<file path="src/rtl/mux8_rr_arbiter_pkg.sv">
// Shared constants and types for the 8-way round-robin mux arbiter.
// Index, counter and reset values live here so that the top and the picker agree on widths.
package mux8_rr_arbiter_pkg;

    localparam int NREQ  = 8;
    localparam int SEL_W = 3;
    localparam int CNT_W = 4;

    typedef logic [SEL_W-1:0] idx_t;
    typedef logic [CNT_W-1:0] cnt_t;

    localparam idx_t PTR_RST = '0;
    localparam cnt_t CNT_RST = '0;

    function automatic logic [NREQ-1:0] onehot8(input idx_t i);
        logic [NREQ-1:0] v;
        v    = '0;
        v[i] = 1'b1;
        return v;
    endfunction

endpackage

</file>
<file path="src/rtl/mux8_rr_arbiter_if.sv">
// Requester/consumer bundle of the arbiter: request side, mux select and registered output.
interface mux8_rr_arbiter_if #(parameter int N = 8);
    logic [7:0]     req;
    logic [8*N-1:0] data_in;
    logic [7:0]     gnt;
    logic [2:0]     sel;
    logic           out_valid;
    logic           out_ready;
    logic [N-1:0]   out_data;
    logic [2:0]     out_src;

    modport master (
        output req, data_in, out_ready,
        input  gnt, sel, out_valid, out_data, out_src
    );

    modport slave (
        input  req, data_in, out_ready,
        output gnt, sel, out_valid, out_data, out_src
    );
endinterface

</file>
<file path="src/rtl/mux8_rr_arbiter_pick.sv">
// Rotating priority encoder: first set bit of req scanning from ptr upward with mod-8 wrap.
module rr_pick8
    import mux8_rr_arbiter_pkg::*;
(
    input  logic [NREQ-1:0] req,
    input  idx_t            ptr,
    output logic            any,
    output idx_t            idx
);
    logic [NREQ-1:0] rot;
    idx_t            off;

    // rot[k] is the request k positions after ptr, so the lowest set bit wins.
    genvar gi;
    generate
        for (gi = 0; gi < NREQ; gi++) begin : g_rot
            assign rot[gi] = req[ptr + idx_t'(gi)];
        end
    endgenerate

    always_comb begin
        off = '0;
        for (int k = NREQ - 1; k >= 0; k--) begin
            if (rot[k]) off = idx_t'(k);
        end
    end

    assign any = |req;
    assign idx = ptr + off;
endmodule

</file>
<file path="src/rtl/mux8to1.sv">
// Plain 8-to-1 word multiplexer; word i of d sits at [i*N +: N].
module mux8to1 #(
    parameter int N = 8
) (
    input  logic [8*N-1:0] d,
    input  logic [2:0]     s,
    output logic [N-1:0]   y
);
    assign y = d[s*N +: N];
endmodule

</file>
<file path="src/rtl/mux8_rr_arbiter.sv">
// Round-robin arbiter with burst lock driving mux8to1, plus a registered valid/ready output stage.
module mux8_rr_arbiter
    import mux8_rr_arbiter_pkg::*;
#(
    parameter int N     = 8,
    parameter int BURST = 4
) (
    input  logic               clk,
    input  logic               rst,
    mux8_rr_arbiter_if.slave   bus
);
    localparam cnt_t BURST_C = cnt_t'(BURST);

    idx_t         ptr_reg;
    idx_t         owner_reg;
    logic         owner_vld_reg;
    cnt_t         cnt_reg;
    logic         out_valid_reg;
    logic [N-1:0] out_data_reg;
    idx_t         out_src_reg;

    logic         any;
    idx_t         pick_idx;
    idx_t         win;
    logic         owner_hit;
    logic         accept;
    cnt_t         cnt_inc;
    logic [N-1:0] mux_y;

    rr_pick8 u_pick (
        .req (bus.req),
        .ptr (ptr_reg),
        .any (any),
        .idx (pick_idx)
    );

    // A locked owner keeps the mux only while it is still requesting.
    assign owner_hit = owner_vld_reg && bus.req[owner_reg];
    assign win       = owner_hit ? owner_reg : pick_idx;
    assign accept    = any && (!out_valid_reg || bus.out_ready) && !rst;
    assign cnt_inc   = cnt_reg + cnt_t'(1);

    assign bus.sel = any ? win : ptr_reg;
    assign bus.gnt = accept ? onehot8(win) : '0;

    mux8to1 #(.N(N)) u_mux (
        .d (bus.data_in),
        .s (bus.sel),
        .y (mux_y)
    );

    always_ff @(posedge clk) begin
        if (rst) begin
            out_valid_reg <= 1'b0;
            out_data_reg  <= '0;
            out_src_reg   <= '0;
            ptr_reg       <= PTR_RST;
            owner_vld_reg <= 1'b0;
            owner_reg     <= '0;
            cnt_reg       <= CNT_RST;
        end else begin
            if (accept) begin
                out_data_reg  <= mux_y;
                out_src_reg   <= win;
                out_valid_reg <= 1'b1;
            end else if (out_valid_reg && bus.out_ready) begin
                out_valid_reg <= 1'b0;
            end

            // Early release applies even while stalled; an accept below may re-lock.
            if (owner_vld_reg && !bus.req[owner_reg]) begin
                owner_vld_reg <= 1'b0;
                cnt_reg       <= CNT_RST;
            end

            if (accept) begin
                if (owner_hit) begin
                    cnt_reg <= cnt_inc;
                    if (cnt_inc == BURST_C) begin
                        owner_vld_reg <= 1'b0;
                        ptr_reg       <= win + idx_t'(1);
                    end
                end else if (BURST == 1) begin
                    ptr_reg <= win + idx_t'(1);
                end else begin
                    owner_vld_reg <= 1'b1;
                    owner_reg     <= win;
                    cnt_reg       <= cnt_t'(1);
                    ptr_reg       <= win + idx_t'(1);
                end
            end
        end
    end

    assign bus.out_valid = out_valid_reg;
    assign bus.out_data  = out_data_reg;
    assign bus.out_src   = out_src_reg;
endmodule

</file>
<file path="src/flat_wrapper.sv">
// flat-port wrapper written by rule: the top's interface ports become plain ports
module mux8_rr_arbiter_flat import mux8_rr_arbiter_pkg::*;
#(
    parameter int N     = 8,
    parameter int BURST = 4
)
  (clk, rst, bus_req, bus_data_in, bus_out_ready, bus_gnt, bus_sel, bus_out_valid, bus_out_data, bus_out_src);
  mux8_rr_arbiter_if #(.N(N)) bus_i ();
  input  logic clk;
  input  logic rst;
  input wire logic [$bits(bus_i.req)-1:0] bus_req;
  input wire logic [$bits(bus_i.data_in)-1:0] bus_data_in;
  input wire logic [$bits(bus_i.out_ready)-1:0] bus_out_ready;
  output wire logic [$bits(bus_i.gnt)-1:0] bus_gnt;
  output wire logic [$bits(bus_i.sel)-1:0] bus_sel;
  output wire logic [$bits(bus_i.out_valid)-1:0] bus_out_valid;
  output wire logic [$bits(bus_i.out_data)-1:0] bus_out_data;
  output wire logic [$bits(bus_i.out_src)-1:0] bus_out_src;
  assign bus_i.req = bus_req;
  assign bus_i.data_in = bus_data_in;
  assign bus_i.out_ready = bus_out_ready;
  assign bus_gnt = bus_i.gnt;
  assign bus_sel = bus_i.sel;
  assign bus_out_valid = bus_i.out_valid;
  assign bus_out_data = bus_i.out_data;
  assign bus_out_src = bus_i.out_src;
  mux8_rr_arbiter #(.N(N), .BURST(BURST)) u_core (.clk(clk), .rst(rst), .bus(bus_i));
endmodule
</file>
<file path="config.mk">
export PLATFORM = asap7
export DESIGN_NAME = mux8_rr_arbiter_flat
export DESIGN_NICKNAME = d
export VERILOG_FILES = /design/src/rtl/mux8_rr_arbiter_pkg.sv /design/src/rtl/mux8_rr_arbiter_if.sv /design/src/rtl/mux8_rr_arbiter_pick.sv /design/src/rtl/mux8to1.sv /design/src/rtl/mux8_rr_arbiter.sv /design/src/flat_wrapper.sv
export SDC_FILE = /design/constraint.sdc
export NUM_CORES = 1
export LEC_CHECK = 0
export BUFFER_PORTS_ARGS = -buffer_cell BUFx2_ASAP7_75t_R
export CAP_MARGIN = 10
export CORE_MARGIN = 1.2
export CORE_UTILIZATION = 53
export CORNER = BC
export CTS_CLUSTER_DIAMETER = 40
export CTS_CLUSTER_SIZE = 28
export DETAILED_ROUTE_END_ITERATION = 7
export PLACE_DENSITY = 0.94
export RECOVER_POWER = 50
export SLEW_MARGIN = 20
export SYNTH_ARGS = -nofsm -noshare
export SYNTH_HDL_FRONTEND = slang
export SYNTH_HIERARCHICAL = 1
export SYNTH_MINIMUM_KEEP_SIZE = 0
export SYNTH_SLANG_ARGS = --single-unit
</file>
<file path="constraint.sdc">
# times in ps, capacitances in fF
create_clock -name clk -period 545 [get_ports clk]
set_clock_uncertainty 20 [all_clocks]
set_input_delay 54.5 -clock clk [delete_from_list [all_inputs] [get_ports clk]]
set_output_delay 54.5 -clock clk [all_outputs]
set_load 1 [all_outputs]
</file>
* Yosys cells after proc, flatten, opt, wreduce, memory -nomap -nowiden
Index checks and enable logic that the tools add are counted.
Word-level totals: register bits after elaboration 23, input port bits 75, output and inout port bits 23, logic and storage cells 89
Cells by class: add/sub/neg operators 10, magnitude comparators 11, eq/ne operators 2, shift operators 1, muxes and demuxes 42, bitwise gates (word level) 1, reductions and logical operators 15
Operators by type and width (number):
- $shiftx A64 B7 Y8 | 1
- $lt A3 B4 Y1 const B | 10
- $mux W3 | 12
- $bmux W1 S3 | 9
- $mux W1 | 16
- $add A3 B3 Y3 const B | 4
- $mux W4 | 3
- $mux W8 | 1
- $reduce_or A8 Y1 | 1
- $add A3 B1 Y3 const B | 2
- $add A3 B2 Y3 const B | 2
- $logic_and A1 B1 Y1 | 6
- $add A4 B1 Y4 const B | 1
- $eq A4 B3 Y1 const B | 1
- $reduce_and A2 Y1 | 2
- $reduce_bool A2 Y1 | 2
- $add A3 B3 Y3 | 1
- $demux W1 S3 | 1
- $ge A3 B1 Y1 const B | 1
- $logic_not A1 Y1 | 3
- $ne A2 B2 Y1 const B | 1
- $logic_or A1 B1 Y1 | 1
- $not A1 Y1 | 1

* Logic depth before layout (Yosys ltp)
Gate-level depths: netlist of the first run.
depth in word-level cells 18, gate-level depth with buffers 23, depth with buffers taken out 21

* By module
Netlist of the first run, hierarchy kept.
By module, submodules not included:
- mux8_rr_arbiter | times used 1, cells an instance 168, area an instance 19.829 um^2, seq. area each 6.707 um^2
- mux8to1 | times used 1, cells an instance 101, area an instance 10.498 um^2, seq. area each 0.000 um^2
- rr_pick8 | times used 1, cells an instance 89, area an instance 9.783 um^2, seq. area each 0.000 um^2

* Worst setup path after synthesis of the first run
OpenSTA, ideal clock, no wires.
kind reg2reg, from register u_core.ptr_reg[1], to register u_core.out_data_reg[0], in the netlist u_core/bus.out_data[0], library setup time 10.1 ps, arrival 442.7 ps, required time 514.9 ps, slack 72.2 ps, stages on the path, launching flop included 22, path buffers 2, period minus slack after synthesis 472.8 ps, path through DFFHQNx1 -> INVx1 -> BUFx6f -> BUFx12f -> NAND2x2 -> OA211x2 -> AO21x2 -> AO21x1 -> AO31x2 -> AO21x2 -> AND2x2 -> FAx1 -> XOR2x2 -> XNOR2x1 -> AOI22x1 -> NAND2x1 -> OA21x2 -> AND2x2 -> AO33x2 -> AOI211x1 -> OR3x1 -> OA211x2
Between the ends: word-level cells in the longest chain between the ends 15, elaborated cells between the ends (all ways) 35, those cells by class add/sub (8); shift (1); mux (26)
Ends and longest elaborated chain:
- start, declared | line mux8_rr_arbiter.sv:14 | idx_t ptr_reg;
- start signal, assigned | line mux8_rr_arbiter.sv:81 | ptr_reg <= win + idx_t'(1);
- start signal, assigned | line mux8_rr_arbiter.sv:84 | ptr_reg <= win + idx_t'(1);
- start signal, assigned | line mux8_rr_arbiter.sv:89 | ptr_reg <= win + idx_t'(1);
- $add A3 B3 Y3 | line mux8_rr_arbiter_pick.sv:17 | assign rot[gi] = req[ptr + idx_t'(gi)];
- $bmux W1 S3 | line mux8_rr_arbiter_pick.sv:17
- $mux W1 (implied by the code) | line mux8_rr_arbiter_pick.sv:17
- $mux W3 (8 in a row) | line mux8_rr_arbiter_pick.sv:24 | if (rot[k]) off = idx_t'(k);
- $add A3 B3 Y3 * | line mux8_rr_arbiter_pick.sv:29 | assign idx = ptr + off;
- named net u_core.pick_idx[2] | line mux8_rr_arbiter.sv:23 | idx_t pick_idx;
- $mux W3 * | line mux8_rr_arbiter.sv:39 | assign win = owner_hit ? owner_reg : pick_idx;
- $mux W3 * | line mux8_rr_arbiter.sv:43 | assign bus.sel = any ? win : ptr_reg;
- named net bus_sel[2] | line flat_wrapper.sv:15 | output wire logic [$bits(bus_i.sel)-1:0] bus_sel;
- $shiftx A64 B7 Y8 * | line mux8to1.sv:9 | assign y = d[s*N +: N];
- named net u_core.mux_y[0] | line mux8_rr_arbiter.sv:28 | logic [N-1:0] mux_y;
- end signal, assigned | line mux8_rr_arbiter.sv:63 | out_data_reg <= mux_y;
- end, declared | line mux8_rr_arbiter.sv:19 | logic [N-1:0] out_data_reg;
The timed path passes the listed nets; every way through them passes the cells marked *. The select of a mux whose other input is x is not followed. A chain may end at the register's enable or synchronous reset.

* Worst setup path in the final report of the first run
from register u_core.ptr_reg[1], to register u_core.out_data_reg[0], in the netlist u_core/bus.out_data[0]
Between the ends: word-level cells in the longest chain between the ends 15, elaborated cells between the ends (all ways) 35, those cells by class add/sub (8); shift (1); mux (26)
Ends and longest elaborated chain (line):
- $add A3 B3 Y3 | mux8_rr_arbiter_pick.sv:17
- $bmux W1 S3 | mux8_rr_arbiter_pick.sv:17
- $mux W1 (implied by the code) | mux8_rr_arbiter_pick.sv:17
- $mux W3 (8 in a row) | mux8_rr_arbiter_pick.sv:24
- $add A3 B3 Y3 * | mux8_rr_arbiter_pick.sv:29
- named net u_core.pick_idx[1] | mux8_rr_arbiter.sv:23
- $mux W3 * | mux8_rr_arbiter.sv:39
- $mux W3 * | mux8_rr_arbiter.sv:43
- $shiftx A64 B7 Y8 * | mux8to1.sv:9
- named net u_core.mux_y[0] | mux8_rr_arbiter.sv:28
Marks and branches as above.

==> results of run 1 <==
[routing by layer]
layer	vias to the layer above	global-route usage	wire length, um
M3	298	0.1908	471
M2	1808	0.2141	341
M4	56	0.01242	97
M1	1415	-	-
M7	-	0	0
M5	0	0.03249	54
M6	0	0	0
[report_power, final]
group,internal (uW),switching (uW)
logic,319,358
registers,97.6,13.0
clock network,20.0,20.4
[stage by stage]
stage / util / total power, uW / instances / setup slack [ps]
CTS: 0.6569 / 826.1 / 505 / 56.04
global route: 0.6567 / 859.9 / 505 / 36.07
finish: 0.6567 / 827.8 / 505 / 48.35
global placement: 0.6506 / 778.5 / 501 / 62.94
detailed placement: 0.6506 / 787.3 / 501 / 53.33
floorplan: - / 746.9 / 358 / 72.20
[worst max-delay path, delay by kind of cell (launching register included)]
family | cells | cell delay, ps
AOI/OAI and AO/OA | 10 | 210
and+or+nand+nor | 6 | 99
buffers and inverters | 5 | 71
DFF | 1 | 45
adders and majority gates | 1 | 32
[cell usage in the layout, fill, tap and decap left out, types with 2 or more instances in the layout]
cell                  count
AND2x2_ASAP7_75t_R       21
BUFx3_ASAP7_75t_R         2
XNOR2x2_ASAP7_75t_R       5
AND3x1_ASAP7_75t_R        5
OA211x2_ASAP7_75t_R      40
OR2x2_ASAP7_75t_R         5
DFFHQNx1_ASAP7_75t_R     23
OAI21x1_ASAP7_75t_R       7
XOR2x2_ASAP7_75t_R        2
AOI21x1_ASAP7_75t_R      15
INVx2_ASAP7_75t_R         2
AOI211x1_ASAP7_75t_R     15
XNOR2x1_ASAP7_75t_R       2
AO21x2_ASAP7_75t_R        4
INVx1_ASAP7_75t_R        45
NAND2x2_ASAP7_75t_R       3
AO33x2_ASAP7_75t_R        8
NOR2x1_ASAP7_75t_R       10
AND4x1_ASAP7_75t_R        2
AO21x1_ASAP7_75t_R       12
OR3x1_ASAP7_75t_R        21
BUFx2_ASAP7_75t_R       100
OA21x2_ASAP7_75t_R       13
NAND2x1_ASAP7_75t_R      62
OR4x1_ASAP7_75t_R         4
[layout make-up]
class / count / area, um2
multi-input combinational: 267 / 28.85
sequential: 23 / 6.707
tap: 62 / 1.808
inverter: 49 / 2.274
fill: 380 / 24.83
timing repair buffer: 100 / 7.392
clock buffer: 4 / 0.4520
[logic make-up (layout without fill, tap and decap cells)]
logic type	Yosys count	count (layout)
AOI/OAI and AO/OA	117	117
xor gates and xnor gates	10	10
adders and majority gates	1	1
buffers and inverters	68	153
DFF	23	23
and+or+nand+nor	139	139
[worst max-delay path by stage]
stage                                              start  cells after the start  slack (ps)                                  end
final                     u_core/ptr_reg[1]$_SDFFE_PP0P_                     22          48  u_core/bus.out_data[0]$_SDFFE_PP0P_
after detailed placement  u_core/ptr_reg[1]$_SDFFE_PP0P_                     20          53  u_core/bus.out_data[3]$_SDFFE_PP0P_
after floorplan           u_core/ptr_reg[1]$_SDFFE_PP0P_                     21          72  u_core/bus.out_data[0]$_SDFFE_PP0P_
after global routing      u_core/ptr_reg[1]$_SDFFE_PP0P_                     22          36  u_core/bus.out_data[4]$_SDFFE_PP0P_
after CTS                 u_core/ptr_reg[1]$_SDFFE_PP0P_                     22          56  u_core/bus.out_data[0]$_SDFFE_PP0P_
after global placement    u_core/ptr_reg[1]$_SDFFE_PP0P_                     20          63  u_core/bus.out_data[0]$_SDFFE_PP0P_
==> metrics.txt, run 1 <==
# TYPE chip_impl_metric gauge
chip_impl_info{name="count_leader_synth",value="NAND2x1_ASAP7_75t_R"} 1
chip_impl_metric{name="place_congestion",unit=""} 0.5566
chip_impl_metric{name="synth_cell_types",unit=""} 40
chip_impl_metric{name="setup-violations-final",unit=""} 0
chip_impl_info{name="rr_startpoint",value="u_core/ptr_reg[1]$_SDFFE_PP0P_"} 1
chip_impl_info{name="reg_to_reg_critical_path_endpoint",value="u_core/bus.out_data[0]$_SDFFE_PP0P_"} 1
chip_impl_metric{name="floorplan.die_area",unit="um2"} 123.2
chip_impl_metric{name="io_pins",unit=""} 98
chip_impl_info{name="cts-root-buf",value="BUFx2_ASAP7_75t_R"} 1
chip_impl_metric{name="initial_core_util",unit=""} 0.5546
chip_impl_metric{name="worstMarginPinSlew",unit="ps"} 96.15
chip_impl_info{name="crit_chain",value="INVx1 -> BUFx6f -> NAND2x1 -> OA211x2 -> OR3x1 -> OA211x2 -> AO31x2 -> AO21x1 -> AND2x2 -> FAx1 -> INVx1 -> INVx1 -> AO21x1 -> OA21x2 -> NAND2x1 -> OA21x2 -> INVx1 -> AND2x2 -> AO33x2 -> AOI211x1 -> OR3x1 -> OA211x2"} 1
chip_impl_metric{name="relSlewSlack",unit=""} 0.6995
chip_impl_metric{name="htree_num_levels",unit=""} 1
chip_impl_metric{name="vias",unit=""} 3577
chip_impl_metric{name="dr.pass1.iters",unit=""} 4
chip_impl_info{name="cts_tree",value="built"} 1
chip_impl_metric{name="critical_path_peak_fanout",unit=""} 29
chip_impl_metric{name="floorplan.die.height",unit="um"} 11.10
chip_impl_metric{name="final_area",unit="um2"} 47.49
chip_impl_metric{name="gr-usage-all-layers",unit=""} 0.09327
chip_impl_metric{name="synth.avg_cell_area",unit="um2"} 0.1120
chip_impl_info{name="holdCritPathClass",value="input port to flip-flop"} 1
chip_impl_metric{name="power.density_cell_area",unit="mW/mm2"} 17430
chip_impl_metric{name="floorplan.rows",unit=""} 31
chip_impl_metric{name="timing.critical_path.slowest_cell_delay",unit="ps"} 45
chip_impl_metric{name="synth_xor_xnor_area_share",unit=""} 0.04108
chip_impl_info{name="timing.hold.worst.start",value="rst"} 1
chip_impl_metric{name="synth_async_sr_flop_share",unit=""} 0
chip_impl_info{name="synth_top_cell_by_area",value="DFFHQNx1_ASAP7_75t_R"} 1
chip_impl_metric{name="synth_compound_gate_area_share",unit=""} 0.3595
chip_impl_metric{name="floorplan.core_area",unit="um2"} 72.32
chip_impl_metric{name="mappedNetlistNets",unit=""} 434
chip_impl_metric{name="synth_register_bits",unit=""} 23
chip_impl_metric{name="routed_wirelength",unit="um"} 965
chip_impl_metric{name="hold_depth",unit=""} 2
chip_impl_metric{name="final_cycle_share",unit=""} 0.9113
chip_impl_metric{name="required",unit="ps"} 554
chip_impl_metric{name="cts_made_buffers",unit=""} 3
chip_impl_metric{name="grt_overflow",unit=""} 0
chip_impl_metric{name="wl_cell",unit="um"} 1.911
chip_impl_metric{name="post-route-min-period",unit="ps"} 496.6
chip_impl_metric{name="worstPathArrival",unit="ps"} 506
chip_impl_metric{name="synth_fa_ha_area_frac",unit=""} 0.005089
chip_impl_info{name="hold_end",value="u_core/cnt_reg[3]$_SDFFE_PP0P_"} 1
chip_impl_metric{name="synth_simple_gate_area_share",unit=""} 0.3141
chip_impl_metric{name="drive_above_1_share",unit=""} 0.4853
chip_impl_info{name="cp_slowest_cell",value="DFFHQNx1_ASAP7_75t_R"} 1
chip_impl_metric{name="vdd_drop_max",unit="mV"} 5.638
chip_impl_info{name="critical_path.most_common_cell",value="INVx1_ASAP7_75t_R"} 1
chip_impl_metric{name="slew_violations",unit=""} 0
chip_impl_metric{name="port-buffer-count",unit=""} 97
chip_impl_metric{name="dp.final_hpwl",unit="um"} 789.3
chip_impl_info{name="synth_area_leaders",value="DFFHQNx1_ASAP7_75t_R (17%), NAND2x1_ASAP7_75t_R (14%), OA211x2_ASAP7_75t_R (12%)"} 1
chip_impl_metric{name="dieWidth",unit="um"} 11.10
chip_impl_metric{name="n_antenna_cell",unit=""} 0
chip_impl_metric{name="syn-cell-area",unit="um2"} 40.11
chip_impl_info{name="endpoint_kind",value="flip-flop"} 1
chip_impl_metric{name="synth_seq_area_share",unit=""} 0.1672
chip_impl_metric{name="largest_reg_flops",unit=""} 8
chip_impl_metric{name="hold-worst-slack",unit="ps"} 14.13
chip_impl_metric{name="finalHoldViolCount",unit=""} 0
chip_impl_metric{name="layout-area-overhead-vs-synth",unit="%"} 18.39
chip_impl_metric{name="yosys_warnings",unit=""} 35
chip_impl_info{name="dominant_combinational_cell_family_by_area_after_synthesis",value="compound AO/OA/AOI/OAI gates"} 1
chip_impl_metric{name="leakage",unit="uW"} 0.02979
chip_impl_metric{name="grt_pass1_vias",unit=""} 3332
chip_impl_metric{name="final.setup.tns",unit="ps"} 0
chip_impl_metric{name="worst_setup_hold_path_clk_slew",unit="ps"} 29
chip_impl_info{name="unrepaired_setup_endpoints_after_global_routing",value="no"} 1
chip_impl_metric{name="drt.antenna.violating_nets",unit=""} 0
chip_impl_metric{name="synthesis.instances",unit=""} 358
chip_impl_info{name="crit_type",value="flip-flop to flip-flop"} 1
chip_impl_metric{name="num-nets-final",unit=""} 520
chip_impl_metric{name="detailed_place.area",unit="um2"} 47.05
chip_impl_metric{name="clkLatencyLatePin",unit="ps"} 36
chip_impl_metric{name="max_cap_violations",unit=""} 0
chip_impl_info{name="status",value="complete, no violations"} 1
chip_impl_metric{name="rr_worst_depth",unit=""} 22
chip_impl_metric{name="grt_pass1_wl",unit="um"} 1522
chip_impl_metric{name="drt_iter0_drc",unit=""} 139
chip_impl_info{name="critPathLaunchType",value="flip-flop"} 1
chip_impl_metric{name="max-clock-path-buffers",unit=""} 2
chip_impl_metric{name="postCtsResizedCells",unit=""} 0
chip_impl_metric{name="post_cts_hold_buffer_count",unit=""} 0
chip_impl_info{name="post_synth_most_frequent_cells",value="NAND2x1_ASAP7_75t_R (62), INVx1_ASAP7_75t_R (45), OA211x2_ASAP7_75t_R (40)"} 1
chip_impl_metric{name="viasPerCell",unit=""} 7.083
chip_impl_metric{name="remaining_drc_errors",unit=""} 0
chip_impl_metric{name="grt_start_max_net_pins",unit=""} 42
chip_impl_metric{name="register_to_register_path_setup_slack",unit="ps"} 48
chip_impl_metric{name="post-cts-setup-buffers",unit=""} 0
chip_impl_metric{name="maxClockFrequency",unit="MHz"} 2014
chip_impl_metric{name="cts.sinks",unit=""} 23
chip_impl_info{name="synth_top_flop_cell",value="DFFHQNx1_ASAP7_75t_R"} 1
chip_impl_metric{name="proportion_of_netlist_area_held_by_the_largest_area_contributor",unit=""} 0.1672
(Power assumes the default switching activity.)
==> run 2, diff against run 1 <==
Settings changed: CTS_CLUSTER_DIAMETER 40 to 8, SLEW_MARGIN 20 to not set.
Clock period 545 ps to 540 ps, I/O delays scaled along.
==> run 2 against run 1 <==
Global-route usage decreased by 0.070 points; routed wire length down 1.0%; count of clock-buffer cells in the layout did not move; register-to-register slack worse by 9.7 ps; highest routed layer unchanged.
==> metrics.txt, run 2 (same netlist as run 1, synthesis figures left out) <==
# TYPE chip_impl_metric gauge
chip_impl_metric{name="critical_path_peak_fanout",unit=""} 12
chip_impl_metric{name="relSlewSlack",unit=""} 0.6939
chip_impl_metric{name="postCtsResizedCells",unit=""} 0
chip_impl_info{name="layout_common_cells",value="BUFx2_ASAP7_75t_R (102), NAND2x1_ASAP7_75t_R (62), INVx1_ASAP7_75t_R (45), OA211x2_ASAP7_75t_R (40), DFFHQNx1_ASAP7_75t_R (23)"} 1
chip_impl_metric{name="gr-usage-m2",unit=""} 0.1999
chip_impl_metric{name="leakage",unit="uW"} 0.02969
chip_impl_metric{name="largest_reg_flops",unit=""} 8
chip_impl_metric{name="grt_pass1_wl",unit="um"} 1507
chip_impl_info{name="grt_most_used_layer",value="M2"} 1
chip_impl_metric{name="wl_cell",unit="um"} 1.887
chip_impl_metric{name="required",unit="ps"} 466
chip_impl_metric{name="clkLatencyLatePin",unit="ps"} 36
chip_impl_metric{name="final_area",unit="um2"} 47.40
chip_impl_metric{name="floorplan.rows",unit=""} 31
chip_impl_metric{name="post_layout_nonfiller_instances",unit=""} 506
chip_impl_metric{name="post-place-cells",unit=""} 502
chip_impl_metric{name="slew_violations",unit=""} 0
chip_impl_info{name="holdCritPathClass",value="input port to flip-flop"} 1
chip_impl_info{name="cp_slowest_cell",value="DFFHQNx1_ASAP7_75t_R"} 1
chip_impl_info{name="crit_chain",value="INVx1 -> BUFx2 -> NAND2x1 -> XNOR2x2 -> AOI211x1 -> OA211x2 -> AO31x2 -> AO21x1 -> AND2x2 -> FAx1 -> XOR2x2 -> XNOR2x1 -> AOI22x1 -> BUFx3 -> NOR2x2 -> AND3x2 -> BUFx2"} 1
chip_impl_metric{name="finalHoldViolCount",unit=""} 0
chip_impl_metric{name="use_m3",unit=""} 0.1935
chip_impl_metric{name="use_m4",unit=""} 0.01863
chip_impl_info{name="endpoint_kind",value="primary output"} 1
chip_impl_metric{name="cts.sinks",unit=""} 23
chip_impl_metric{name="floorplan.core_area",unit="um2"} 72.32
chip_impl_metric{name="place_congestion",unit=""} 0.5542
chip_impl_metric{name="drt.antenna.violating_nets",unit=""} 0
chip_impl_metric{name="final.setup.tns",unit="ps"} 0
chip_impl_metric{name="setup-violations-final",unit=""} 0
chip_impl_metric{name="max_cap_violations",unit=""} 0
chip_impl_metric{name="total_power",unit="uW"} 826.7
chip_impl_metric{name="floorplan.die.height",unit="um"} 11.10
chip_impl_metric{name="power.density_cell_area",unit="mW/mm2"} 17440
chip_impl_metric{name="post_cts_hold_buffer_count",unit=""} 0
chip_impl_metric{name="maxClockFrequency",unit="MHz"} 1986
chip_impl_metric{name="layout-area-overhead-vs-synth",unit="%"} 18.17
chip_impl_metric{name="routed_wirelength",unit="um"} 955
chip_impl_metric{name="num-nets-final",unit=""} 521
chip_impl_metric{name="dieWidth",unit="um"} 11.10
chip_impl_metric{name="remaining_drc_errors",unit=""} 0
chip_impl_metric{name="post-cts-setup-buffers",unit=""} 0
chip_impl_metric{name="drt_iter0_drc",unit=""} 89
chip_impl_info{name="unrepaired_setup_endpoints_after_global_routing",value="no"} 1
chip_impl_info{name="mostFrequentLayoutCell",value="BUFx2_ASAP7_75t_R"} 1
chip_impl_metric{name="gr-usage-all-layers",unit=""} 0.09257
chip_impl_metric{name="worst_setup_hold_path_clk_slew",unit="ps"} 28
chip_impl_info{name="critPathLaunchType",value="flip-flop"} 1
chip_impl_info{name="crit_family",value="compound AO/OA/AOI/OAI gates"} 1
chip_impl_metric{name="io_pins",unit=""} 98
chip_impl_info{name="cts_tree",value="built"} 1
chip_impl_metric{name="cts_made_buffers",unit=""} 3
chip_impl_metric{name="worstPathArrival",unit="ps"} 429
chip_impl_info{name="cts-root-buf",value="BUFx2_ASAP7_75t_R"} 1
chip_impl_metric{name="vdd_drop_max",unit="mV"} 6.029
chip_impl_metric{name="htree_num_levels",unit=""} 1
chip_impl_info{name="status",value="complete, no violations"} 1
chip_impl_metric{name="cp_num_buf_inv",unit=""} 4
chip_impl_metric{name="grt_start_max_net_pins",unit=""} 42
chip_impl_metric{name="floorplan.die_area",unit="um2"} 123.2
chip_impl_metric{name="vias",unit=""} 3564
chip_impl_metric{name="max-clock-path-buffers",unit=""} 2
chip_impl_metric{name="grt_pass1_vias",unit=""} 3237
chip_impl_metric{name="port-buffer-count",unit=""} 97
chip_impl_metric{name="detailed_place.area",unit="um2"} 47.14
chip_impl_metric{name="n_antenna_cell",unit=""} 0
chip_impl_metric{name="timing.critical_path.slowest_cell_delay",unit="ps"} 47
chip_impl_metric{name="dp.final_hpwl",unit="um"} 792.8
chip_impl_metric{name="viasPerCell",unit=""} 7.043
chip_impl_metric{name="drive_above_1_share",unit=""} 0.4865
chip_impl_metric{name="dr.pass1.iters",unit=""} 6
chip_impl_metric{name="grt_overflow",unit=""} 0
chip_impl_info{name="crit_type",value="flip-flop to primary output"} 1
chip_impl_metric{name="post-route-min-period",unit="ps"} 503.5
chip_impl_metric{name="initial_core_util",unit=""} 0.5546
chip_impl_metric{name="final_cycle_share",unit=""} 0.9324
chip_impl_info{name="critical_path.most_common_cell",value="BUFx2_ASAP7_75t_R"} 1
chip_impl_metric{name="worstMarginPinSlew",unit="ps"} 97.94
[run 2: changes by cell type in the layout (fill, tap and decap cells not counted)]
cell / delta
BUFx2_ASAP7_75t_R: +2
BUFx12_ASAP7_75t_R: -1
[run 2: final timing paths]
kind | start | endpoint | slack [ps] | depth (start not counted)
setup reg to reg | u_core/ptr_reg[0]$_SDFFE_PP0P_ | u_core/bus.out_data[0]$_SDFFE_PP0P_ | 39 | 22
setup / recovery | u_core/ptr_reg[0]$_SDFFE_PP0P_ | bus_gnt[4] | 37 | 17
hold reg to reg | u_core/ptr_reg[2]$_SDFFE_PP0P_ | u_core/ptr_reg[2]$_SDFFE_PP0P_ | 24 | 2
hold / removal | rst | u_core/cnt_reg[3]$_SDFFE_PP0P_ | 13 | 2
[run 2: area by class of cell]
| class | count | area [um2] |
|---|---|---|
| Multi-Input combinational cell | 267 | 28.85 |
| Fill cell | 402 | 24.92 |
| Timing Repair Buffer | 101 | 7.465 |
| Sequential cell | 23 | 6.707 |
| Inverter | 49 | 2.274 |
| Tap cell | 62 | 1.808 |
| Clock buffer | 4 | 0.2916 |
[run 2: per-layer routing]
layer | vias up | wire (um)
M7 | - | 0
M6 | 0 | 0
M5 | 0 | 52
M4 | 57 | 103
M3 | 283 | 472
M2 | 1807 | 327
M1 | 1417 | -
[run 2: through the flow]
stage               hold slack, ps    util  worst slack, ps
detailed placement           23.57  0.6518            50.43
floorplan                    21.45       -            67.20
CTS                          13.46  0.6558            46.61
finish                       13.34  0.6554            36.51
global route                 13.13  0.6554            22.09
global placement             22.98  0.6518            62.99
[run 2: worst reg2reg max path: cells and delay by family (launching register included)]
kind	cells	stage delay (ps)
AOI/OAI and AO/OA	10	199
xor gates and xnor gates	1	27
adders and majority gates	1	33
buffers and inverters	5	83
DFF	1	47
and+or+nand+nor	5	85
[run 2: power breakdown]
part / total [uW] / leakage (uW) / internal, uW / switching (uW)
combinational: 686 / 0.0258 / 324 / 362
sequential: 111 / 0.00369 / 98.5 / 13.0
clock: 29.4 / 0.000174 / 9.95 / 19.4
